### src/rtl/z80_bus_master_if.sv
// z80_bus_master_if
// Bundles the command/response handshake and the external Z80 bus pins of the
// bus cycle engine.
//   master modport : the engine (drives strobes, address, data, handshakes)
//   slave modport  : the command source plus the ebus pad side
// Signals:
//   cmd_*        command request (valid/ready, wr, io, inc, addr, len)
//   wr_data/next write data for the current beat and its consume pulse
//   abort        stop after the current bus cycle
//   rsp_*        read data response, done end-of-command pulse
//   bus_*        Z80 address, data, strobes and WAIT
interface z80_bus_master_if #(
  parameter int unsigned ADDR_W = 16,
  parameter int unsigned DATA_W = 8,
  parameter int unsigned LEN_W  = 8
) ();
  logic              cmd_valid;
  logic              cmd_ready;
  logic              cmd_wr;
  logic              cmd_io;
  logic              cmd_inc;
  logic [ADDR_W-1:0] cmd_addr;
  logic [LEN_W-1:0]  cmd_len;
  logic [DATA_W-1:0] wr_data;
  logic              wr_next;
  logic              abort;
  logic              rsp_valid;
  logic [DATA_W-1:0] rsp_data;
  logic              done;
  logic [ADDR_W-1:0] bus_a;
  logic [DATA_W-1:0] bus_d_out;
  logic              bus_d_oe;
  logic [DATA_W-1:0] bus_d_in;
  logic              bus_rd_n;
  logic              bus_wr_n;
  logic              bus_mreq_n;
  logic              bus_iorq_n;
  logic              bus_wait_n;

  modport master (
    input  cmd_valid, cmd_wr, cmd_io, cmd_inc, cmd_addr, cmd_len, wr_data, abort,
    input  bus_d_in, bus_wait_n,
    output cmd_ready, wr_next, rsp_valid, rsp_data, done,
    output bus_a, bus_d_out, bus_d_oe, bus_rd_n, bus_wr_n, bus_mreq_n, bus_iorq_n
  );

  modport slave (
    output cmd_valid, cmd_wr, cmd_io, cmd_inc, cmd_addr, cmd_len, wr_data, abort,
    output bus_d_in, bus_wait_n,
    input  cmd_ready, wr_next, rsp_valid, rsp_data, done,
    input  bus_a, bus_d_out, bus_d_oe, bus_rd_n, bus_wr_n, bus_mreq_n, bus_iorq_n
  );
endinterface

### src/rtl/z80_bus_master.sv
// z80_bus_master
// Z80-style bus cycle engine: turns single or burst memory/I/O read/write
// commands into T1/T2/TW/T3 bus cycles with WAIT handling and sticky abort.
// Ports:
//   clk      system clock
//   reset_n  asynchronous active-low reset
//   bus_if   z80_bus_master_if.master (command, response and ebus signals)
module z80_bus_master #(
  parameter int unsigned ADDR_W       = 16,
  parameter int unsigned DATA_W       = 8,
  parameter int unsigned T_DIV        = 2,
  parameter int unsigned LEN_W        = 8,
  parameter int unsigned IO_AUTO_WAIT = 1
) (
  input  logic                     clk,
  input  logic                     reset_n,
  z80_bus_master_if.master         bus_if
);
  localparam int unsigned CNT_W = $clog2(2 * T_DIV);
  localparam logic [CNT_W-1:0] CNT_LAST   = CNT_W'(2 * T_DIV - 1);
  localparam logic [CNT_W-1:0] CNT_SECOND = CNT_W'(T_DIV);
  localparam logic [CNT_W-1:0] CNT_MID    = CNT_W'(T_DIV - 1);

  localparam logic [2:0] S_IDLE = 3'd0;
  localparam logic [2:0] S_T1   = 3'd1;
  localparam logic [2:0] S_T2   = 3'd2;
  localparam logic [2:0] S_TW   = 3'd3;
  localparam logic [2:0] S_T3   = 3'd4;

  logic [2:0]        r_state;
  logic [CNT_W-1:0]  r_cnt;
  logic [1:0]        r_fw;       // forced Tw states still owed, incl. current one
  logic              r_wr;
  logic              r_io;
  logic              r_inc;
  logic              r_abort;
  logic [ADDR_W-1:0] r_addr;
  logic [LEN_W-1:0]  r_beats;
  logic [DATA_W-1:0] r_wdata;
  logic [DATA_W-1:0] r_rsp_data;
  logic [DATA_W-1:0] r_d_out;
  logic              r_d_oe;
  logic              r_rd_n;
  logic              r_wr_n;
  logic              r_mreq_n;
  logic              r_iorq_n;

  logic [2:0]        w_state_d;
  logic [CNT_W-1:0]  w_cnt_d;
  logic [1:0]        w_fw_d;
  logic              w_cnt_last;
  logic              w_accept;
  logic              w_end_t3;
  logic              w_next_beat;
  logic              w_capture;
  logic              w_strobe_d;
  logic              w_oe_d;

  // reset_n gates accept so no handshake pulse can appear while held in reset
  assign w_accept    = bus_if.cmd_valid && (r_state == S_IDLE) && reset_n;
  assign w_cnt_last  = (r_cnt == CNT_LAST);
  assign w_end_t3    = (r_state == S_T3) && w_cnt_last;
  assign w_next_beat = w_end_t3 && (r_beats != '0) && !(r_abort || bus_if.abort);
  assign w_capture   = (r_state == S_T3) && (r_cnt == CNT_MID) && !r_wr;

  always_comb begin
    w_state_d = r_state;
    w_fw_d    = r_fw;
    w_cnt_d   = (r_state == S_IDLE || w_cnt_last) ? '0 : r_cnt + 1'b1;
    if (r_state == S_IDLE) begin
      if (w_accept) w_state_d = S_T1;
    end else if (w_cnt_last) begin
      case (r_state)
        S_T1: w_state_d = S_T2;
        S_T2: begin
          if (r_io && (IO_AUTO_WAIT > 0)) begin
            w_state_d = S_TW;
            w_fw_d    = 2'(IO_AUTO_WAIT);
          end else if (!bus_if.bus_wait_n) begin
            w_state_d = S_TW;
            w_fw_d    = 2'd0;
          end else begin
            w_state_d = S_T3;
          end
        end
        S_TW: begin
          // WAIT is only honoured once the forced states have elapsed
          if (r_fw > 2'd1) begin
            w_fw_d = r_fw - 2'd1;
          end else begin
            w_fw_d = 2'd0;
            if (bus_if.bus_wait_n) w_state_d = S_T3;
          end
        end
        S_T3:    w_state_d = w_next_beat ? S_T1 : S_IDLE;
        default: w_state_d = S_IDLE;
      endcase
    end
  end

  // Bus pins are registered from the next state so strobes are glitch-free
  assign w_strobe_d = (w_state_d == S_T2) || (w_state_d == S_TW) ||
                      ((w_state_d == S_T3) && (w_cnt_d < CNT_SECOND));
  assign w_oe_d     = r_wr && (((w_state_d == S_T1) && (w_cnt_d >= CNT_SECOND)) ||
                      (w_state_d == S_T2) || (w_state_d == S_TW) || (w_state_d == S_T3));

  always_ff @(posedge clk or negedge reset_n) begin
    if (!reset_n) begin
      r_state    <= S_IDLE;
      r_cnt      <= '0;
      r_fw       <= 2'd0;
      r_wr       <= 1'b0;
      r_io       <= 1'b0;
      r_inc      <= 1'b0;
      r_abort    <= 1'b0;
      r_addr     <= '0;
      r_beats    <= '0;
      r_wdata    <= '0;
      r_rsp_data <= '0;
      r_d_out    <= '0;
      r_d_oe     <= 1'b0;
      r_rd_n     <= 1'b1;
      r_wr_n     <= 1'b1;
      r_mreq_n   <= 1'b1;
      r_iorq_n   <= 1'b1;
    end else begin
      r_state  <= w_state_d;
      r_cnt    <= w_cnt_d;
      r_fw     <= w_fw_d;
      r_d_oe   <= w_oe_d;
      r_rd_n   <= !(w_strobe_d && !r_wr);
      r_wr_n   <= !(w_strobe_d && r_wr);
      r_mreq_n <= !(w_strobe_d && !r_io);
      r_iorq_n <= !(w_strobe_d && r_io);
      if (w_oe_d) r_d_out <= r_wdata;
      if (w_capture) r_rsp_data <= bus_if.bus_d_in;

      if (w_accept) begin
        r_wr    <= bus_if.cmd_wr;
        r_io    <= bus_if.cmd_io;
        r_inc   <= bus_if.cmd_inc;
        r_addr  <= bus_if.cmd_addr;
        r_beats <= bus_if.cmd_len;
        r_wdata <= bus_if.wr_data;
      end else if (w_next_beat) begin
        r_beats <= r_beats - 1'b1;
        if (r_inc) r_addr <= r_addr + 1'b1;
        if (r_wr) r_wdata <= bus_if.wr_data;
      end

      if (w_end_t3 && !w_next_beat) begin
        r_abort <= 1'b0;
      end else if ((r_state != S_IDLE) && bus_if.abort) begin
        r_abort <= 1'b1;
      end
    end
  end

  assign bus_if.cmd_ready  = (r_state == S_IDLE);
  assign bus_if.wr_next    = (w_accept && bus_if.cmd_wr) || (w_next_beat && r_wr);
  assign bus_if.done       = w_end_t3 && !w_next_beat;
  assign bus_if.rsp_valid  = w_capture;
  assign bus_if.rsp_data   = w_capture ? bus_if.bus_d_in : r_rsp_data;
  assign bus_if.bus_a      = r_addr;
  assign bus_if.bus_d_out  = r_d_out;
  assign bus_if.bus_d_oe   = r_d_oe;
  assign bus_if.bus_rd_n   = r_rd_n;
  assign bus_if.bus_wr_n   = r_wr_n;
  assign bus_if.bus_mreq_n = r_mreq_n;
  assign bus_if.bus_iorq_n = r_iorq_n;
endmodule
### src/flat_wrapper.sv
// flat-port wrapper written by rule: the top's interface ports become plain ports
module z80_bus_master_flat 
#(
  parameter int unsigned ADDR_W       = 16,
  parameter int unsigned DATA_W       = 8,
  parameter int unsigned T_DIV        = 2,
  parameter int unsigned LEN_W        = 8,
  parameter int unsigned IO_AUTO_WAIT = 1
)
  (clk, reset_n, bus_if_cmd_valid, bus_if_cmd_wr, bus_if_cmd_io, bus_if_cmd_inc, bus_if_cmd_addr, bus_if_cmd_len, bus_if_wr_data, bus_if_abort, bus_if_bus_d_in, bus_if_bus_wait_n, bus_if_cmd_ready, bus_if_wr_next, bus_if_rsp_valid, bus_if_rsp_data, bus_if_done, bus_if_bus_a, bus_if_bus_d_out, bus_if_bus_d_oe, bus_if_bus_rd_n, bus_if_bus_wr_n, bus_if_bus_mreq_n, bus_if_bus_iorq_n);
  z80_bus_master_if #(.ADDR_W(ADDR_W), .DATA_W(DATA_W), .LEN_W(LEN_W)) bus_if_i ();
  input  logic clk;
  input  logic reset_n;
  input wire logic [$bits(bus_if_i.cmd_valid)-1:0] bus_if_cmd_valid;
  input wire logic [$bits(bus_if_i.cmd_wr)-1:0] bus_if_cmd_wr;
  input wire logic [$bits(bus_if_i.cmd_io)-1:0] bus_if_cmd_io;
  input wire logic [$bits(bus_if_i.cmd_inc)-1:0] bus_if_cmd_inc;
  input wire logic [$bits(bus_if_i.cmd_addr)-1:0] bus_if_cmd_addr;
  input wire logic [$bits(bus_if_i.cmd_len)-1:0] bus_if_cmd_len;
  input wire logic [$bits(bus_if_i.wr_data)-1:0] bus_if_wr_data;
  input wire logic [$bits(bus_if_i.abort)-1:0] bus_if_abort;
  input wire logic [$bits(bus_if_i.bus_d_in)-1:0] bus_if_bus_d_in;
  input wire logic [$bits(bus_if_i.bus_wait_n)-1:0] bus_if_bus_wait_n;
  output wire logic [$bits(bus_if_i.cmd_ready)-1:0] bus_if_cmd_ready;
  output wire logic [$bits(bus_if_i.wr_next)-1:0] bus_if_wr_next;
  output wire logic [$bits(bus_if_i.rsp_valid)-1:0] bus_if_rsp_valid;
  output wire logic [$bits(bus_if_i.rsp_data)-1:0] bus_if_rsp_data;
  output wire logic [$bits(bus_if_i.done)-1:0] bus_if_done;
  output wire logic [$bits(bus_if_i.bus_a)-1:0] bus_if_bus_a;
  output wire logic [$bits(bus_if_i.bus_d_out)-1:0] bus_if_bus_d_out;
  output wire logic [$bits(bus_if_i.bus_d_oe)-1:0] bus_if_bus_d_oe;
  output wire logic [$bits(bus_if_i.bus_rd_n)-1:0] bus_if_bus_rd_n;
  output wire logic [$bits(bus_if_i.bus_wr_n)-1:0] bus_if_bus_wr_n;
  output wire logic [$bits(bus_if_i.bus_mreq_n)-1:0] bus_if_bus_mreq_n;
  output wire logic [$bits(bus_if_i.bus_iorq_n)-1:0] bus_if_bus_iorq_n;
  assign bus_if_i.cmd_valid = bus_if_cmd_valid;
  assign bus_if_i.cmd_wr = bus_if_cmd_wr;
  assign bus_if_i.cmd_io = bus_if_cmd_io;
  assign bus_if_i.cmd_inc = bus_if_cmd_inc;
  assign bus_if_i.cmd_addr = bus_if_cmd_addr;
  assign bus_if_i.cmd_len = bus_if_cmd_len;
  assign bus_if_i.wr_data = bus_if_wr_data;
  assign bus_if_i.abort = bus_if_abort;
  assign bus_if_i.bus_d_in = bus_if_bus_d_in;
  assign bus_if_i.bus_wait_n = bus_if_bus_wait_n;
  assign bus_if_cmd_ready = bus_if_i.cmd_ready;
  assign bus_if_wr_next = bus_if_i.wr_next;
  assign bus_if_rsp_valid = bus_if_i.rsp_valid;
  assign bus_if_rsp_data = bus_if_i.rsp_data;
  assign bus_if_done = bus_if_i.done;
  assign bus_if_bus_a = bus_if_i.bus_a;
  assign bus_if_bus_d_out = bus_if_i.bus_d_out;
  assign bus_if_bus_d_oe = bus_if_i.bus_d_oe;
  assign bus_if_bus_rd_n = bus_if_i.bus_rd_n;
  assign bus_if_bus_wr_n = bus_if_i.bus_wr_n;
  assign bus_if_bus_mreq_n = bus_if_i.bus_mreq_n;
  assign bus_if_bus_iorq_n = bus_if_i.bus_iorq_n;
  z80_bus_master #(.ADDR_W(ADDR_W), .DATA_W(DATA_W), .T_DIV(T_DIV), .LEN_W(LEN_W), .IO_AUTO_WAIT(IO_AUTO_WAIT)) u_core (.clk(clk), .reset_n(reset_n), .bus_if(bus_if_i));
endmodule
### config.mk
export PLATFORM = ihp-sg13g2
export DESIGN_NAME = z80_bus_master_flat
export DESIGN_NICKNAME = d
export VERILOG_FILES = /design/src/rtl/z80_bus_master_if.sv /design/src/rtl/z80_bus_master.sv /design/src/flat_wrapper.sv
export SDC_FILE = /design/constraint.sdc
export NUM_CORES = 1
export LEC_CHECK = 0
export ABC_AREA = 1
export BUFFER_PORTS_ARGS = -buffer_cell sg13g2_buf_2
export CORE_MARGIN = 25
export CORE_UTILIZATION = 50
export CTS_CLUSTER_SIZE = 5
export DETAILED_ROUTE_END_ITERATION = 8
export GPL_ROUTABILITY_DRIVEN = 0
export PLACE_DENSITY_LB_ADDON = 0.15
export SYNTH_ARGS = -nofsm -noshare
export SYNTH_HDL_FRONTEND = slang
export SYNTH_SLANG_ARGS = --single-unit
### constraint.sdc
create_clock -name clk -period 1.7 [get_ports clk]
set_clock_uncertainty 0.2 [all_clocks]
set_input_delay 0 -clock clk [delete_from_list [all_inputs] [get_ports clk]]
set_output_delay 0 -clock clk [all_outputs]
set_load 0.01 [all_outputs]
### ihp-sg13g2_excerpts/config.mk
# Excerpt of ihp-sg13g2/config.mk
# A value set with ?= is a default, which the design's own settings replace.
export DONT_USE_CELLS += \
sg13g2_lgcp_1 \
sg13g2_sighold \
sg13g2_slgcp_1 \
sg13g2_dfrbp_2
export CORE_MARGIN ?= 17.5
export PLACE_DENSITY ?= 0.65
export MIN_ROUTING_LAYER    ?= Metal2
export MAX_ROUTING_LAYER    ?= Metal5
### ihp-sg13g2_excerpts/tech.lef
# Excerpt of ihp-sg13g2/lef/sg13g2_tech.lef
LAYER Metal1
  TYPE ROUTING ;
  DIRECTION HORIZONTAL ;
  PITCH 0.42 ;
  WIDTH 0.16 ;
END Metal1
LAYER Metal2
  TYPE ROUTING ;
  DIRECTION VERTICAL ;
  PITCH 0.48 ;
  WIDTH 0.20 ;
END Metal2
LAYER Metal3
  TYPE ROUTING ;
  DIRECTION HORIZONTAL ;
  PITCH 0.42 ;
  WIDTH 0.20 ;
END Metal3
LAYER Metal4
  TYPE ROUTING ;
  DIRECTION VERTICAL ;
  PITCH 0.48 ;
  WIDTH 0.20 ;
END Metal4
LAYER Metal5
  TYPE ROUTING ;
  DIRECTION HORIZONTAL ;
  PITCH 0.42 ;
  WIDTH 0.20 ;
END Metal5
# Excerpt of ihp-sg13g2/lef/sg13g2_stdcell.lef
SITE CoreSite
  CLASS CORE ;
  SIZE 0.48 BY 3.78 ;
END CoreSite
### ihp-sg13g2_excerpts/setRC.tcl
# Excerpt of ihp-sg13g2/setRC.tcl
# kohm/um and pF/um, for estimates until the routed wires are extracted.
set_layer_rc -layer Metal2 -resistance 2.53519E-03 -capacitance 1.69121E-04
set_layer_rc -layer Metal3 -resistance 1.54329E-03 -capacitance 1.82832E-04
set_layer_rc -layer Metal4 -resistance 6.31424E-04 -capacitance 1.66454E-04
set_layer_rc -layer Metal5 -resistance 6.84051E-04 -capacitance 8.57431E-05
set_wire_rc -signal -resistance 2.07259E-03 -capacitance 1.73072E-04
set_wire_rc -clock -resistance 2.48603E-03 -capacitance 1.44812E-04
### ihp-sg13g2_excerpts/cells.lib
/* Excerpt of the cell library that the flow read, with its values unchanged. Cells: for some kinds
   of gate, the type with the most total area after synthesis of run 1. It also covers part of the
   worst setup path after synthesis of run 1. Delay tables are given for some arcs of that path, cut
   to the rows and columns near its slews and loads. Other cells, attributes and tables are omitted.
   */
/* ihp-sg13g2/lib/sg13g2_stdcell_typ_1p20V_25C.lib */
library (sg13g2_stdcell_typ_1p20V_25C) {
  delay_model : table_lookup;
  capacitive_load_unit (1,pf);
  leakage_power_unit : "1pW";
  time_unit : "1ns";
  voltage_unit : "1V";
  input_threshold_pct_fall : 50;
  input_threshold_pct_rise : 50;
  nom_temperature : 25;
  nom_voltage : 1.2;
  output_threshold_pct_fall : 50;
  output_threshold_pct_rise : 50;
  slew_lower_threshold_pct_fall : 20;
  slew_lower_threshold_pct_rise : 20;
  slew_upper_threshold_pct_fall : 80;
  slew_upper_threshold_pct_rise : 80;
  operating_conditions (sg13g2_stdcell_typ_1p20V_25C) {
    process : 1;
    temperature : 25;
    voltage : 1.2;
  }
  lu_table_template (TIMING_DELAY_7x7ds1) {
    variable_1 : input_net_transition;
    variable_2 : total_output_net_capacitance;
  }
  cell (sg13g2_dfrbpq_1) {
    area : 48.9888;
    cell_leakage_power : 510.516;
    pin (Q) {
      direction : "output";
      function : "IQ";
      timing () {
        related_pin : "CLK";
        timing_sense : non_unate;
        timing_type : rising_edge;
        cell_rise (TIMING_DELAY_7x7ds1) {
          index_1 ("0.0186, 0.0966");
          index_2 ("0.001, 0.0234");
          values ( \
            "0.156312, 0.221556", \
            "0.193883, 0.259702" \
          );
        }
      }
    }
    pin (CLK) {
      direction : "input";
      capacitance : 0.00276968;
    }
    pin (D) {
      direction : "input";
      capacitance : 0.00141962;
    }
    pin (RESET_B) {
      direction : "input";
      capacitance : 0.00508666;
    }
    ff (IQ,IQN) {
      clear : "RESET_B'";
      clocked_on : "CLK";
      next_state : "D";
    }
  }
  cell (sg13g2_inv_1) {
    area : 5.4432;
    cell_leakage_power : 63.0032;
    pin (Y) {
      direction : "output";
      function : "!(A)";
    }
    pin (A) {
      direction : "input";
      capacitance : 0.00286745;
    }
  }
  cell (sg13g2_mux2_1) {
    area : 18.144;
    cell_leakage_power : 246.339;
    pin (X) {
      direction : "output";
      function : "(!S*A0)+(S*A1)";
    }
    pin (A0) {
      direction : "input";
      capacitance : 0.00278055;
    }
    pin (A1) {
      direction : "input";
      capacitance : 0.00288461;
    }
    pin (S) {
      direction : "input";
      capacitance : 0.00505031;
    }
  }
  cell (sg13g2_nand2_1) {
    area : 7.2576;
    cell_leakage_power : 81.2456;
    pin (Y) {
      direction : "output";
      function : "!(A*B)";
      timing () {
        related_pin : "A";
        timing_sense : negative_unate;
        timing_type : combinational;
        cell_rise (TIMING_DELAY_7x7ds1) {
          index_1 ("0.0186, 0.0966, 0.174");
          index_2 ("0.001, 0.0234");
          values ( \
            "0.022718, 0.0868603", \
            "0.0437056, 0.129513", \
            "0.0541793, 0.163308" \
          );
        }
        cell_fall (TIMING_DELAY_7x7ds1) {
          index_1 ("0.0186, 0.0966");
          index_2 ("0.001, 0.0234, 0.039");
          values ( \
            "0.0301493, 0.124142, 0.187883", \
            "0.0529312, 0.165599, 0.230177" \
          );
        }
      }
    }
    pin (A) {
      direction : "input";
      capacitance : 0.00288593;
    }
    pin (B) {
      direction : "input";
      capacitance : 0.00297812;
    }
  }
  cell (sg13g2_nand2_2) {
    area : 10.8864;
    pin (Y) {
      direction : "output";
      function : "!(A*B)";
      timing () {
        related_pin : "B";
        timing_sense : negative_unate;
        timing_type : combinational;
        cell_fall (TIMING_DELAY_7x7ds1) {
          index_1 ("0.0966, 0.174");
          index_2 ("0.001, 0.0468");
          values ( \
            "0.0573555, 0.170153", \
            "0.0707263, 0.201703" \
          );
        }
      }
    }
    pin (A) {
      direction : "input";
      capacitance : 0.00559162;
    }
    pin (B) {
      direction : "input";
      capacitance : 0.00571313;
    }
  }
  cell (sg13g2_nand3_1) {
    area : 9.072;
    pin (Y) {
      direction : "output";
      function : "!(A*B*C)";
      timing () {
        related_pin : "A";
        timing_sense : negative_unate;
        timing_type : combinational;
        cell_fall (TIMING_DELAY_7x7ds1) {
          index_1 ("0.0186, 0.0966, 0.174");
          index_2 ("0.001, 0.0234, 0.039");
          values ( \
            "0.0439296, 0.180243, 0.273306", \
            "0.0694206, 0.217081, 0.310674", \
            "0.0856332, 0.252329, 0.347774" \
          );
        }
      }
    }
    pin (A) {
      direction : "input";
      capacitance : 0.00287977;
    }
    pin (B) {
      direction : "input";
      capacitance : 0.00300949;
    }
    pin (C) {
      direction : "input";
      capacitance : 0.00297917;
    }
  }
  cell (sg13g2_nand4_1) {
    area : 10.8864;
    pin (Y) {
      direction : "output";
      function : "!(A*B*C*D)";
      timing () {
        related_pin : "A";
        timing_sense : negative_unate;
        timing_type : combinational;
        cell_fall (TIMING_DELAY_7x7ds1) {
          index_1 ("0.0966, 0.174, 0.3294");
          index_2 ("0.001, 0.0234");
          values ( \
            "0.0832838, 0.269501", \
            "0.101703, 0.302745", \
            "0.128065, 0.362824" \
          );
        }
      }
    }
    pin (A) {
      direction : "input";
      capacitance : 0.00287103;
    }
    pin (B) {
      direction : "input";
      capacitance : 0.00301034;
    }
    pin (C) {
      direction : "input";
      capacitance : 0.00302907;
    }
    pin (D) {
      direction : "input";
      capacitance : 0.00299934;
    }
  }
  cell (sg13g2_nor2_2) {
    area : 10.8864;
    pin (Y) {
      direction : "output";
      function : "!(A+B)";
      timing () {
        related_pin : "B";
        timing_sense : negative_unate;
        timing_type : combinational;
        cell_rise (TIMING_DELAY_7x7ds1) {
          index_1 ("0.0186, 0.0966, 0.174, 0.3294");
          index_2 ("0.001, 0.0234");
          values ( \
            "0.0310609, 0.0993172", \
            "0.0515849, 0.133242", \
            "0.062146, 0.161613", \
            "0.0767924, 0.204997" \
          );
        }
      }
    }
    pin (A) {
      direction : "input";
      capacitance : 0.00580332;
    }
    pin (B) {
      direction : "input";
      capacitance : 0.00560432;
    }
  }
  cell (sg13g2_o21ai_1) {
    area : 9.072;
    cell_leakage_power : 126.64;
    pin (Y) {
      direction : "output";
      function : "!((A1+A2)*B1)";
    }
    pin (A1) {
      direction : "input";
      capacitance : 0.00337155;
    }
    pin (A2) {
      direction : "input";
      capacitance : 0.0033406;
    }
    pin (B1) {
      direction : "input";
      capacitance : 0.00320963;
    }
  }
}
# Yosys cells after proc, flatten, opt, wreduce, memory -nomap -nowiden
# Cells that the tools add are included.
word_totals:
  reg_bits: 64
  in_bits: 48
  out_inout_bits: 41
  word_cells: 106
classes:
  n_addsub: 4
  magnitude_cmp: 3
  n_eq_ne: 11
  muxes: 25
  bitwise_logic: 1
  n_reduce_logical: 45
ops:
  columns: ["operator", "count"]
  rows:
  - ["$mux W16", 3]
  - ["$mux W8", 6]
  - ["$mux W3", 7]
  - ["$logic_and A1 B1 Y1", 18]
  - ["$add A16 B1 Y16 const B", 1]
  - ["$eq A3 B2 Y1 const B", 4]
  - ["$pmux W3 S4", 1]
  - ["$reduce_bool A2 Y1", 5]
  - ["$logic_not A1 Y1", 8]
  - ["$logic_or A1 B1 Y1", 8]
  - ["$mux W2", 4]
  - ["$reduce_bool A8 Y1", 1]
  - ["$sub A8 B1 Y8 const B", 1]
  - ["$eq A3 B1 Y1 const B", 2]
  - ["$eq A3 B3 Y1 const B", 2]
  - ["$pmux W2 S2", 1]
  - ["$reduce_and A2 Y1", 2]
  - ["$reduce_and A4 Y1", 1]
  - ["$logic_not A3 Y1", 1]
  - ["$mux W1", 3]
  - ["$ne A3 B2 Y1 const B", 1]
  - ["$reduce_bool A3 Y1", 1]
  - ["$add A2 B1 Y2 const B", 1]
  - ["$eq A2 B1 Y1 const B", 1]
  - ["6 further kinds", 6]

# Longest topological paths before layout
# Gate-level depths: netlist of run 1.
depth:
  depth_word: 14
  ltp_mapped: 14
  depth_no_buf: 14

# Least setup slack after synthesis of run 1
# Ideal clock, no wire load.
synth_path:
  path_type: "reg-to-reg"
  startpoint: "register u_core.r_addr[0], in the netlist u_core.bus_if.bus_a[0]"
  endpoint: "register u_core.r_addr[14], in the netlist u_core.bus_if.bus_a[14]"
  setup_ns: 0.119
  t_arrival_ns: 1.260
  required_time_ns: 1.381
  path_slack_ns: 0.120
  stages_incl_launch_ff: 12
  path_buffers: 0
  synth_period_minus_slack_ns: 1.580
  cell_sequence: "dfrbpq_1 > nand2_2 > nor3_2 > nand4_1 > nor3_2 > nand3_1 > nor2_2 > nand3_1 > nand2_1 > nand3_1 > nand2_1 > nand2_1"
synth_via:
  elab_chain_cells: 4
synth_lines:
  columns: ["element", "line_no", "source"]
  rows:
  - ["start, declared", "z80_bus_master.sv:37", "logic [ADDR_W-1:0] r_addr;"]
  - ["start signal, assigned", "z80_bus_master.sv:142", "r_addr <= bus_if.cmd_addr;"]
  - ["start signal, assigned", "z80_bus_master.sv:147", "if (r_inc) r_addr <= r_addr + 1'b1;"]
  - ["$add A16 B1 Y16", "z80_bus_master.sv:147", null]
  - ["$mux W16", "z80_bus_master.sv:147", null]
  - ["$mux W16", "z80_bus_master.sv:145", "end else if (w_next_beat) begin"]
  - ["$mux W16", "z80_bus_master.sv:138", "if (w_accept) begin"]
# Every way passes these cells. The select of a mux whose other input is x is not followed.
# A chain may end at the register's enable or synchronous reset.

# Worst setup path after layout of run 1
# Ends and elaborated chain as after synthesis.

# Cells and area after synthesis of run 1, for the excerpt's cell types
synth_cell_usage:
  columns: ["cell_type", "count", "total_area_um2"]
  rows:
  - ["dfrbpq_1", 64, 3135.3]
  - ["nand2_1", 55, 399.2]
  - ["mux2_1", 17, 308.4]
  - ["o21ai_1", 28, 254.0]
  - ["inv_1", 42, 228.6]
  - ["nand3_1", 20, 181.4]
  - ["nand2_2", 8, 87.1]
  - ["nor2_2", 4, 43.5]
  - ["nand4_1", 2, 21.8]
  - ["types not in the excerpt (17)", 104, 975.8]
  - ["total", 344, 5635.2]

# Cell delays on the worst setup path before layout of run 1
# Ideal clock, no wire load.
synth_launch:
  path_type: "reg-to-reg"
  launch_clock_arrival_ns: 0.0000
synth_arcs:
  columns: ["cell_type", "pins", "edges", "input_transition_ns", "load_cap_pF", "arc_delay_ns", "out_arrival_ns"]
  rows:
  - ["dfrbpq_1", "CLK to Q", "rise to rise", 0.0000, 0.0223, 0.2094, 0.2094]
  - ["nand2_2", "B to Y", "rise to fall", 0.0990, 0.0165, 0.0962, 0.3056]
  - ["nor3_2", "C to Y", "fall to rise", 0.0703, 0.0088, 0.0979, 0.4034]
  - ["nand4_1", "A to Y", "rise to fall", 0.0983, 0.0114, 0.1703, 0.5737]
  - ["nor3_2", "C to Y", "fall to rise", 0.1659, 0.0088, 0.1209, 0.6947]
  - ["nand3_1", "A to Y", "rise to fall", 0.1115, 0.0170, 0.1805, 0.8752]
  - ["nor2_2", "B to Y", "fall to rise", 0.1686, 0.0064, 0.0853, 0.9605]
  - ["nand3_1", "A to Y", "rise to fall", 0.0699, 0.0087, 0.1103, 1.0708]
  - ["nand2_1", "A to Y", "fall to rise", 0.1018, 0.0029, 0.0519, 1.1227]
  - ["nand3_1", "A to Y", "rise to fall", 0.0394, 0.0028, 0.0622, 1.1849]
  - ["nand2_1", "A to Y", "fall to rise", 0.0575, 0.0029, 0.0396, 1.2245]
  - ["nand2_1", "A to Y", "rise to fall", 0.0319, 0.0014, 0.0359, 1.2604]
synth_path_end:
  t_arrival_ns: 1.2604
  required_time_ns: 1.3808
  path_slack_ns: 0.1204

==> flow_metrics.py, run 1 <==
metrics = {
    "outcome": {
        "status": "complete, but fails checks",
        "violations": "fanout limit",
    },
    "sta": {
        "rsz0062_at_grt": "yes",
        "setup_viol": 0,
        "hold_violations": 0,
        "slew_headroom": 0.897,
        "period_minus_slack_ns": 1.67,
        "period_share": 0.985,
        "drv_slew": 0,
        "totalNegativeSetupSlack_ns": 0,
        "fmax_mhz": 597,
        "timing.final.ws_setup_ns": 0.0262,
        "drv_fanout": 1,
        "worst_pin_slew_ns": 0.259,
    },
    "worst_hold_path": {
        "hp-start": "bus_if_wr_data[7]",
        "hold_depth": 3,
        "min_path_type": "in2reg",
        "hold_end": "u_core.r_wdata[7]",
    },
    "route": {
        "ant_nets": 0,
        "dr.pass1.iters": 4,
        "initialDrtViolationCount": 165,
        "via_per_inst": 5.49,
        "routed_wl_mm": 13.3,
        "detail_route.wl_per_cell_um": 24.2,
        "drc": 0,
        "vias": 3033,
    },
    "floorplan": {
        "nWellTaps": 0,
        "start_util": 0.523,
        "core-area_sq_um": 10800,
        "rows": 27,
        "io_pins": 89,
        "dieArea_sq_um": 24400,
        "die_x_um": 156,
        "die_h_um": 156,
    },
    "logic_synthesis": {
        "synth-warning-count": 1,
        "netlist_area_sq_um": 5640,
        "syn_area_per_cell_sq_um": 16.4,
        "synth.top_cell.area_share": 0.556,
        "ys_types": 26,
        "syn_nets": 392,
        "synthTopCellsByArea": "dfrbpq_1 56%, nand2_1 7.1%, mux2_1 5.5%, o21ai_1 4.5%, inv_1 4.1%",
        "syn_inst": 344,
        "yosysTopAreaCell": "dfrbpq_1",
        "yosysSeqAreaShare": 0.556,
        "ys_seq_elements": 64,
    },
    "global_routing": {
        "grt_pass1_vias": 3140,
        "grt_overflow_total": 0,
        "grt_max_degree": 17,
        "antenna_found_initial": 0,
        "grt_use_total": 0.0753,
        "grt_pass1_wl_mm": 20.4,
    },
    "critical_path": {
        "rr_endpoint": "u_core.bus_if.bus_a[14]",
        "critPathArrivalTime_ns": 1.69,
        "reg2reg_from": "u_core.bus_if.bus_a[0]",
        "reg2reg_slack_ns": 0.03,
        "worstSetupPathType": "reg2reg",
        "crit_path_start_kind": "flop",
        "crit_fanout": 3,
        "crit_path_end_kind": "flop",
        "worst-endpoint-required_ns": 1.71,
        "reg2regPathDepth": 12,
    },
    "power": {
        "seq_power_share": 0.521,
        "p_leak_nw": 228,
        "clkPwrFrac": 0.180,
        "sw_frac_of_total": 0.262,
        "finalPower_mw": 6.15,
        "p_sw_mw": 1.61,
        "cellPowerDensity_nw_per_um2": 750,
        "internal-power_mw": 4.54,
        "combPwrFrac": 0.299,
        "ir_drop_mv": 13.2,
    },
    "place": {
        "place_ws_ns": 0.00440,
        "numPortBuffers": 88,
        "place_hpwl_mm": 9.32,
        "place_area_sq_um": 6640,
    },
    "layout": {
        "nNetsFinal": 602,
        "final_cell_area_sq_um": 8190,
        "ff_latch_area_sq_um": 3150,
        "post_route_cells_drive_above_1_share": 0.279,
        "diodes": 0,
        "multiInputGateArea_sq_um": 2230,
        "fill_cells": 480,
        "syn_to_final_growth_pct": 45.4,
    },
    "clocking": {
        "clk_latency_ns": 0.33,
        "clockBufferDepth": 2,
        "cts_buffers": 17,
        "cts-root-buf": "buf_4",
        "cts_tree": "built",
        "clk_pin_slew_ns": 0.03,
        "htree_levels": 4,
        "cts_num_sinks": 64,
    },
    "flow_run": {
        "drv_cap": 0,
    },
}
-- Yosys cell counts --
library cell  count
dfrbpq_1         64
nand2_1          55
inv_1            42
nor2_1           31
o21ai_1          28
a21oi_1          25
nand3_1          20
mux2_1           17
a22oi_1           9
buf_1             9
nand2_2           8
nor3_2            6
nor3_1            5
nor2_2            4
a21o_1            3
and3_1            3
nor2b_1           3
nand2b_1          2
nand4_1           2
xor2_1            2
a21oi_2           1
and2_1            1
buf_2             1
inv_2             1
nand3b_1          1
xnor2_1           1
-- per-stage QoR --
step	instances	hold WS (ns)	utilization
6_report	552	0.0244	0.760
4_1_cts	537	0.00859	0.742
3_5_place_dp	457	-0.0266	0.616
5_1_grt	552	0.00500	0.760
2_1_floorplan	344	-0.103	-
3_3_place_gp	457	-0.0338	0.616
-- layout make-up --
cell class	count	share of cell area
Sequential cell	64	0.384
Multi-Input combinational cell	227	0.273
Timing Repair Buffer	201	0.266
Clock buffer	17	0.0478
Inverter	43	0.0297
-- how the worst max path moves through the flow --
stage                                         end                    from  cells after the start  slack [ns]
after floorplan           u_core.bus_if.bus_a[14]  u_core.bus_if.bus_a[0]                     11        0.12
after global placement    u_core.bus_if.bus_a[15]  u_core.bus_if.bus_a[0]                     10        0.05
after detailed placement  u_core.bus_if.bus_a[15]  u_core.bus_if.bus_a[0]                     10       0.004
after CTS                 u_core.bus_if.bus_a[15]  u_core.bus_if.bus_a[0]                     10        0.01
after global routing      u_core.bus_if.bus_a[14]  u_core.bus_if.bus_a[0]                     12       -0.09
final                     u_core.bus_if.bus_a[14]  u_core.bus_if.bus_a[0]                     12        0.03
-- kinds of logic (layout without fill, tap and decap cells) --
logic type / after synthesis / in the layout / share of synthesized area
AND/OR/NAND/NOR: 141 / 141 / 0.214
AO/OA/AOI/OAI: 66 / 66 / 0.112
flip-flops: 64 / 64 / 0.556
buffers and inverters: 53 / 261 / 0.0551
multiplexers: 17 / 17 / 0.0547
XOR/XNOR: 3 / 3 / 0.00773
-- metal layers --
layer   routed length [um]  vias up  track usage
Metal1                   -     1609            -
Metal3                5590       39        0.116
Metal4                 160        2            0
Metal5                  18        -            0
Metal2                7570     1383        0.195
-- worst max-delay path, stage by stage, from the launching register on --
cell and delay (ns):
dfrbpq_2 0.20, nand2_2 0.06, nor3_2 0.12, nand4_1 0.14
buf_2 0.12, nor3_2 0.08, nand3_1 0.13, buf_1 0.11
nor3_2 0.14, nand3_1 0.12, nand3_1 0.05, nand2_1 0.05
nand2_1 0.04
-- flip-flops by register name, indices dropped and copies added (netlist names) --
name and flops:
u_core.r_beats 8, u_core.r_wr 1, u_core.bus_if.bus_mreq_n 1, u_core.r_rsp_data 8
u_core.r_abort 1, u_core.r_wdata 8, u_core.bus_if.bus_a 16, u_core.bus_if.bus_d_oe 1
u_core.r_cnt 2, u_core.bus_if.bus_iorq_n 1, u_core.r_state 3, u_core.r_fw 2
u_core.bus_if.bus_d_out 8, u_core.r_io 1, u_core.bus_if.bus_wr_n 1, u_core.bus_if.bus_rd_n 1
u_core.r_inc 1
-- placed cells by master, fill, tap and decap left out, types with 6 or more instances in the layout --
master	count
buf_2	96
dfrbpq_1	58
dlygate4sd3_1	55
nand2_1	54
buf_1	46
inv_1	40
o21ai_1	28
nor2_1	26
a21oi_1	25
nand3_1	20
buf_8	18
mux2_1	17
nor3_2	9
a22oi_1	9
nand2_2	9
nor2_2	9
dfrbpq_2	6
-- timing repair --
action                                  in CTS  in global routing
endpoints found under the hold margin       68                  0
endpoints found under the setup margin       4                 48
resized for setup                            3                 24
hold buffers                                55                  0
setup buffers                                8                 18
cloned                                       0                  0
pin swaps                                    5                 15
-- power groups by stage --
stage / clock [mW] / combinational, mW / sequential [mW]
finish: 1.11 / 1.84 / 3.20
global placement: 0 / 1.51 / 3.19
floorplan: 0 / 0.905 / 3.18
CTS: 1.13 / 1.69 / 3.18
global route: 1.19 / 2.05 / 3.25
detailed placement: 0 / 1.55 / 3.19
Power figures use the tool's default switching activity.
==> inputs of run 2 (changes only) <==
--- a/config.mk
+++ b/config.mk
@@ -12,7 +12,9 @@
 export CTS_CLUSTER_SIZE = 5
 export DETAILED_ROUTE_END_ITERATION = 8
 export GPL_ROUTABILITY_DRIVEN = 0
+export MAX_ROUTING_LAYER = Metal4
 export PLACE_DENSITY_LB_ADDON = 0.15
+export REMOVE_ABC_BUFFERS = 1
 export SYNTH_ARGS = -nofsm -noshare
 export SYNTH_HDL_FRONTEND = slang
 export SYNTH_SLANG_ARGS = --single-unit
==> flow_metrics.py, run 2 (same netlist as run 1, synthesis figures left out) <==
metrics = {
    "critical_path": {
        "crit_buf_inv": 1,
        "cp_common_cell": "nand2_2",
        "worst-endpoint-required_ns": 1.72,
        "cpPeakStageDelay_ns": 0.19,
        "crit_path_start_kind": "flop",
        "critPathArrivalTime_ns": 1.64,
        "crit_fanout": 4,
        "crit_slowest_cell": "dfrbpq_2",
        "worstSetupPathType": "reg2reg",
        "crit_chain": "nor3_2, nand2_2, nor2_2, nand2_2, nor2_2, nand2_2, nand2_2, nand3_1, nand2_1, nand3b_1, nand2_2, nand2_2, buf_1, nand2_1, nand2_1",
        "critical_path.top_delay_family": "simple AND/OR/NAND/NOR gates",
        "crit_path_end_kind": "flop",
    },
    "route": {
        "initialDrtViolationCount": 132,
        "detail_route.wl_per_cell_um": 23.2,
        "drc": 0,
        "routed_wl_mm": 12.6,
        "vias": 2935,
        "via_per_inst": 5.42,
        "ant_nets": 0,
        "dr.pass1.iters": 4,
    },
    "sta": {
        "drv_fanout": 1,
        "period_share": 0.954,
        "setup_viol": 0,
        "timing.final.ws_setup_ns": 0.0777,
        "period_minus_slack_ns": 1.62,
        "slew_headroom": 0.908,
        "fin_hold_ws_ns": 0.0176,
        "hold_violations": 0,
        "worst_pin_slew_ns": 0.231,
        "rsz0062_at_grt": "yes",
        "totalNegativeSetupSlack_ns": 0,
        "fmax_mhz": 616,
        "drv_slew": 0,
    },
    "layout": {
        "post_route_cells_drive_above_1_share": 0.269,
        "largest_reg_flops": 16,
        "diodes": 0,
        "syn_to_final_growth_pct": 43.4,
        "multiInputGateArea_sq_um": 2220,
        "fill_cells": 461,
        "layout_commonest_cell": "buf_2",
        "stdcell_count": 542,
        "final_cell_area_sq_um": 8080,
        "ff_latch_area_sq_um": 3150,
        "nNetsFinal": 592,
        "mostFrequentLayoutCells": "94 x buf_2, 57 x dfrbpq_1, 55 x nand2_1, 55 x dlygate4sd3_1, 42 x inv_1",
    },
    "clocking": {
        "clk_latency_ns": 0.33,
        "clockBufferDepth": 2,
        "clk_pin_slew_ns": 0.03,
        "cts_num_sinks": 64,
        "cts_buffers": 17,
        "htree_levels": 4,
        "cts_tree": "built",
        "cts-root-buf": "buf_4",
    },
    "floorplan": {
        "dieArea_sq_um": 24400,
        "core-area_sq_um": 10800,
        "io_pins": 89,
        "nWellTaps": 0,
        "rows": 27,
        "die_h_um": 156,
        "start_util": 0.523,
        "die_x_um": 156,
    },
    "global_routing": {
        "grt_pass1_wl_mm": 19.3,
        "grt_overflow_total": 0,
        "grt_max_degree": 17,
        "antenna_found_initial": 0,
        "grt_pass1_vias": 3000,
        "grt_use_total": 0.0993,
    },
    "power": {
        "p_sw_mw": 1.56,
        "sw_frac_of_total": 0.256,
        "clkPwrFrac": 0.181,
        "ir_drop_mv": 6.90,
        "internal-power_mw": 4.51,
        "cellPowerDensity_nw_per_um2": 750,
        "p_leak_nw": 238,
        "seq_power_share": 0.527,
        "combPwrFrac": 0.292,
    },
    "place": {
        "post-place-cells": 458,
        "numPortBuffers": 88,
        "place_area_sq_um": 6630,
        "place_hpwl_mm": 9.30,
        "place_ws_ns": 0.0379,
    },
    "worst_hold_path": {
        "min_path_type": "in2reg",
    },
    "flow_run": {
        "drv_cap": 0,
    },
    "outcome": {
        "status": "complete, but fails checks",
        "violations": "fanout limit",
    },
}
[run 2: worst reg2reg max path: cells and delay by family, from the launching register on]
kind / cells / stage delay (ns)
AND/OR/NAND/NOR: 14 / 1.02
flip-flops: 1 / 0.19
buffers and inverters: 1 / 0.09
[run 2: power groups by stage]
stage	Clock (mW)	Combinational [mW]	Sequential, mW
after global placement	0	1.52	3.19
final	1.10	1.77	3.19
after global routing	1.19	1.98	3.25
after floorplan	0	0.883	3.19
after CTS	1.12	1.67	3.18
after detailed placement	0	1.56	3.19
[run 2: per-stage QoR]
step / util / power, mW
after CTS: 0.735 / 5.97
after detailed placement: 0.615 / 4.76
final: 0.750 / 6.07
after global routing: 0.750 / 6.42
after floorplan: - / 4.07
after global placement: 0.615 / 4.71
[run 2: timing repair]
item,in CTS,in global routing
gates resized for setup,0,17
setup buffers,0,12
hold buffers,55,0
hold endpoints to repair,76,0
setup endpoints to repair,0,48
[run 2: final cells by class]
class / count / area share
timing repair buffer: 191 / 0.258
clock buffer: 17 / 0.0485
inverter: 43 / 0.0292
sequential: 64 / 0.390
multi-input combinational: 227 / 0.275
[run 2: worst paths after layout]
kind	end	from	slack, ns	cells past startpoint
setup reg to reg	u_core.bus_if.bus_d_out[3]	u_core.r_beats[2]	0.08	15
max in group asynchronous	u_core.r_fw[1]	reset_n	0.52	5
setup / recovery	u_core.bus_if.bus_d_out[3]	u_core.r_beats[2]	0.08	15
hold / removal	u_core.r_wdata[0]	bus_if_wr_data[0]	0.02	3
min in group asynchronous	u_core.bus_if.bus_a[9]	reset_n	0.07	2
hold reg to reg	u_core.bus_if.bus_mreq_n	u_core.r_io	0.06	1
[run 2: layer usage]
| layer | wire (um) | vias to the layer above | global-route usage |
|---|---|---|---|
| Metal1 | - | 1580 | - |
| Metal2 | 6920 | 1310 | 0.180 |
| Metal3 | 5470 | 45 | 0.114 |
| Metal4 | 207 | 0 | 0 |
| Metal5 | 0 | - | - |
==> inputs of run 3 (changes only) <==
--- a/config.mk
+++ b/config.mk
@@ -11,9 +11,8 @@
 export CORE_UTILIZATION = 50
 export CTS_CLUSTER_SIZE = 5
 export DETAILED_ROUTE_END_ITERATION = 8
-export GPL_ROUTABILITY_DRIVEN = 0
 export MAX_ROUTING_LAYER = Metal4
-export PLACE_DENSITY_LB_ADDON = 0.15
+export PLACE_DENSITY = 0.82
 export REMOVE_ABC_BUFFERS = 1
 export SYNTH_ARGS = -nofsm -noshare
 export SYNTH_HDL_FRONTEND = slang
==> flow_metrics.py, run 3 (same netlist as run 1, synthesis figures left out) <==
metrics = {
    "place": {
        "numPortBuffers": 88,
        "place_congestion": 0.706,
        "post-place-cells": 466,
        "place_ws_ns": 0.0216,
        "place_hpwl_mm": 9.74,
        "place_area_sq_um": 6690,
    },
    "global_routing": {
        "antenna_found_initial": 0,
        "grt_max_degree": 17,
        "grt_pass1_vias": 3052,
        "grt_pass1_wl_mm": 21.4,
        "grt_overflow_total": 0,
        "grt_use_total": 0.112,
    },
    "critical_path": {
        "crit_fanout": 5,
        "crit_path_end_kind": "flop",
        "rr_endpoint": "u_core.bus_if.bus_d_out[7]",
        "reg2reg_slack_ns": -0.02,
        "critPathArrivalTime_ns": 1.73,
        "crit_slowest_cell": "dfrbpq_1",
        "worstSetupPathType": "reg2reg",
        "reg2regPathDepth": 12,
        "cpPeakStageDelay_ns": 0.25,
        "worst-endpoint-required_ns": 1.71,
        "cp_common_cell": "nand2_2",
        "reg2reg_from": "u_core.r_state[0]",
        "crit_path_start_kind": "flop",
        "crit_chain": "inv_1, nor3_2, nand2_1, a22oi_1, inv_1, nor2_2, nand3b_1, nand2_2, nand2_2, buf_4, nand2_2, nand2_1",
    },
    "clocking": {
        "cts-root-buf": "buf_4",
        "clockBufferDepth": 2,
        "cts_num_sinks": 64,
        "clk_latency_ns": 0.33,
        "cts_buffers": 17,
        "cts_tree": "built",
        "htree_levels": 4,
        "clk_pin_slew_ns": 0.03,
    },
    "sta": {
        "period_share": 1.01,
        "totalNegativeSetupSlack_ns": -0.0560,
        "fin_hold_ws_ns": 0.0370,
        "timing.final.ws_setup_ns": -0.0194,
        "drv_slew": 0,
        "drv_fanout": 1,
        "period_minus_slack_ns": 1.72,
        "worst_pin_slew_ns": 0.237,
        "rsz0062_at_grt": "yes",
        "hold_violations": 0,
        "slew_headroom": 0.906,
        "setup_viol": 7,
        "fmax_mhz": 582,
    },
    "route": {
        "routed_wl_mm": 14.6,
        "detail_route.wl_per_cell_um": 26.0,
        "metal2_length_mm": 8.03,
        "drc": 0,
        "metal3RoutedLength_mm": 5.91,
        "via_per_inst": 5.71,
        "dr.pass1.iters": 4,
        "metal4_length_um": 650,
        "ant_nets": 0,
        "vias": 3209,
        "initialDrtViolationCount": 201,
    },
    "power": {
        "ir_drop_mv": 12.1,
        "combPwrFrac": 0.313,
        "p_leak_nw": 228,
        "seq_power_share": 0.510,
        "p_sw_mw": 1.73,
        "internal-power_mw": 4.57,
        "finalPower_mw": 6.30,
        "sw_frac_of_total": 0.274,
        "clkPwrFrac": 0.177,
        "cellPowerDensity_nw_per_um2": 757,
    },
    "floorplan": {
        "core-area_sq_um": 10800,
        "nWellTaps": 0,
        "io_pins": 89,
        "die_h_um": 156,
        "die_x_um": 156,
        "start_util": 0.523,
        "dieArea_sq_um": 24400,
        "rows": 27,
    },
    "layout": {
        "fin_util": 0.772,
        "syn_to_final_growth_pct": 47.6,
        "largest_reg_flops": 16,
        "nNetsFinal": 612,
        "mostFrequentLayoutCells": "90 x buf_2, 61 x buf_1, 58 x dfrbpq_1",
        "diodes": 0,
        "layout_commonest_cell": "buf_2",
        "multiInputGateArea_sq_um": 2260,
        "ff_latch_area_sq_um": 3150,
        "final_cell_area_sq_um": 8320,
        "post_route_cells_drive_above_1_share": 0.285,
        "stdcell_count": 562,
        "fill_cells": 446,
    },
    "worst_hold_path": {
        "hold_depth": 3,
        "hold_end": "u_core.r_wdata[6]",
        "min_path_type": "in2reg",
        "hp-start": "bus_if_wr_data[6]",
    },
    "outcome": {
        "status": "complete, but fails checks",
        "violations": "fanout limit, setup timing",
    },
    "flow_run": {
        "drv_cap": 0,
    },
}
## run 3: area by class of cell
type	count	area share
Sequential cell	64	0.378
Multi-Input combinational cell	227	0.272
Inverter	43	0.0310
Clock buffer	17	0.0471
Timing Repair Buffer	211	0.272
## run 3: routing by layer
layer | part of all wire | track usage | vias up
Metal3 | 0.41 | 0.116 | 110
Metal4 | 0.045 | 0.00113 | 0
Metal1 | - | - | 1623
Metal5 | 0 | - | -
Metal2 | 0.55 | 0.219 | 1476
## run 3: critical path, delay by kind of cell, from the launching register on
family,cells,cell delay [ns]
and+or+nand+nor,8,0.68
buffers and inverters,3,0.34
DFF,1,0.25
AOI/OAI and AO/OA,1,0.13
## run 3: power by group through the flow
stage | combinational (mW) | sequential, mW | clock [mW]
after floorplan | 0.883 | 3.19 | 0
after global placement | 1.53 | 3.18 | 0
after detailed placement | 1.59 | 3.19 | 0
after CTS | 1.71 | 3.19 | 1.13
after global routing | 2.18 | 3.26 | 1.20
final | 1.97 | 3.21 | 1.12
## run 3: timing repair
action                                 4_1_cts  5_1_grt
hold buffers                                52        2
pin swaps                                    2       18
gates cloned                                 0        0
resized for setup                            4       36
setup buffers                                1       24
setup endpoints to repair                    4       46
endpoints found under the hold margin       58        2
## run 3: how the worst max path moves through the flow
stage	startpoint	end	slack (ns)	cells past startpoint
floorplan	u_core.r_state[0]	u_core.bus_if.bus_a[15]	-1.03	9
detailed placement	u_core.r_beats[1]	u_core.bus_if.bus_d_out[3]	0.02	15
CTS	u_core.r_state[1]	u_core.bus_if.bus_d_out[3]	0.006	12
global route	u_core.bus_if.bus_a[0]	u_core.bus_if.bus_a[13]	-0.13	11
finish	u_core.r_state[0]	u_core.bus_if.bus_d_out[7]	-0.02	12
global placement	u_core.bus_if.bus_a[0]	u_core.bus_if.bus_a[15]	0.1	10
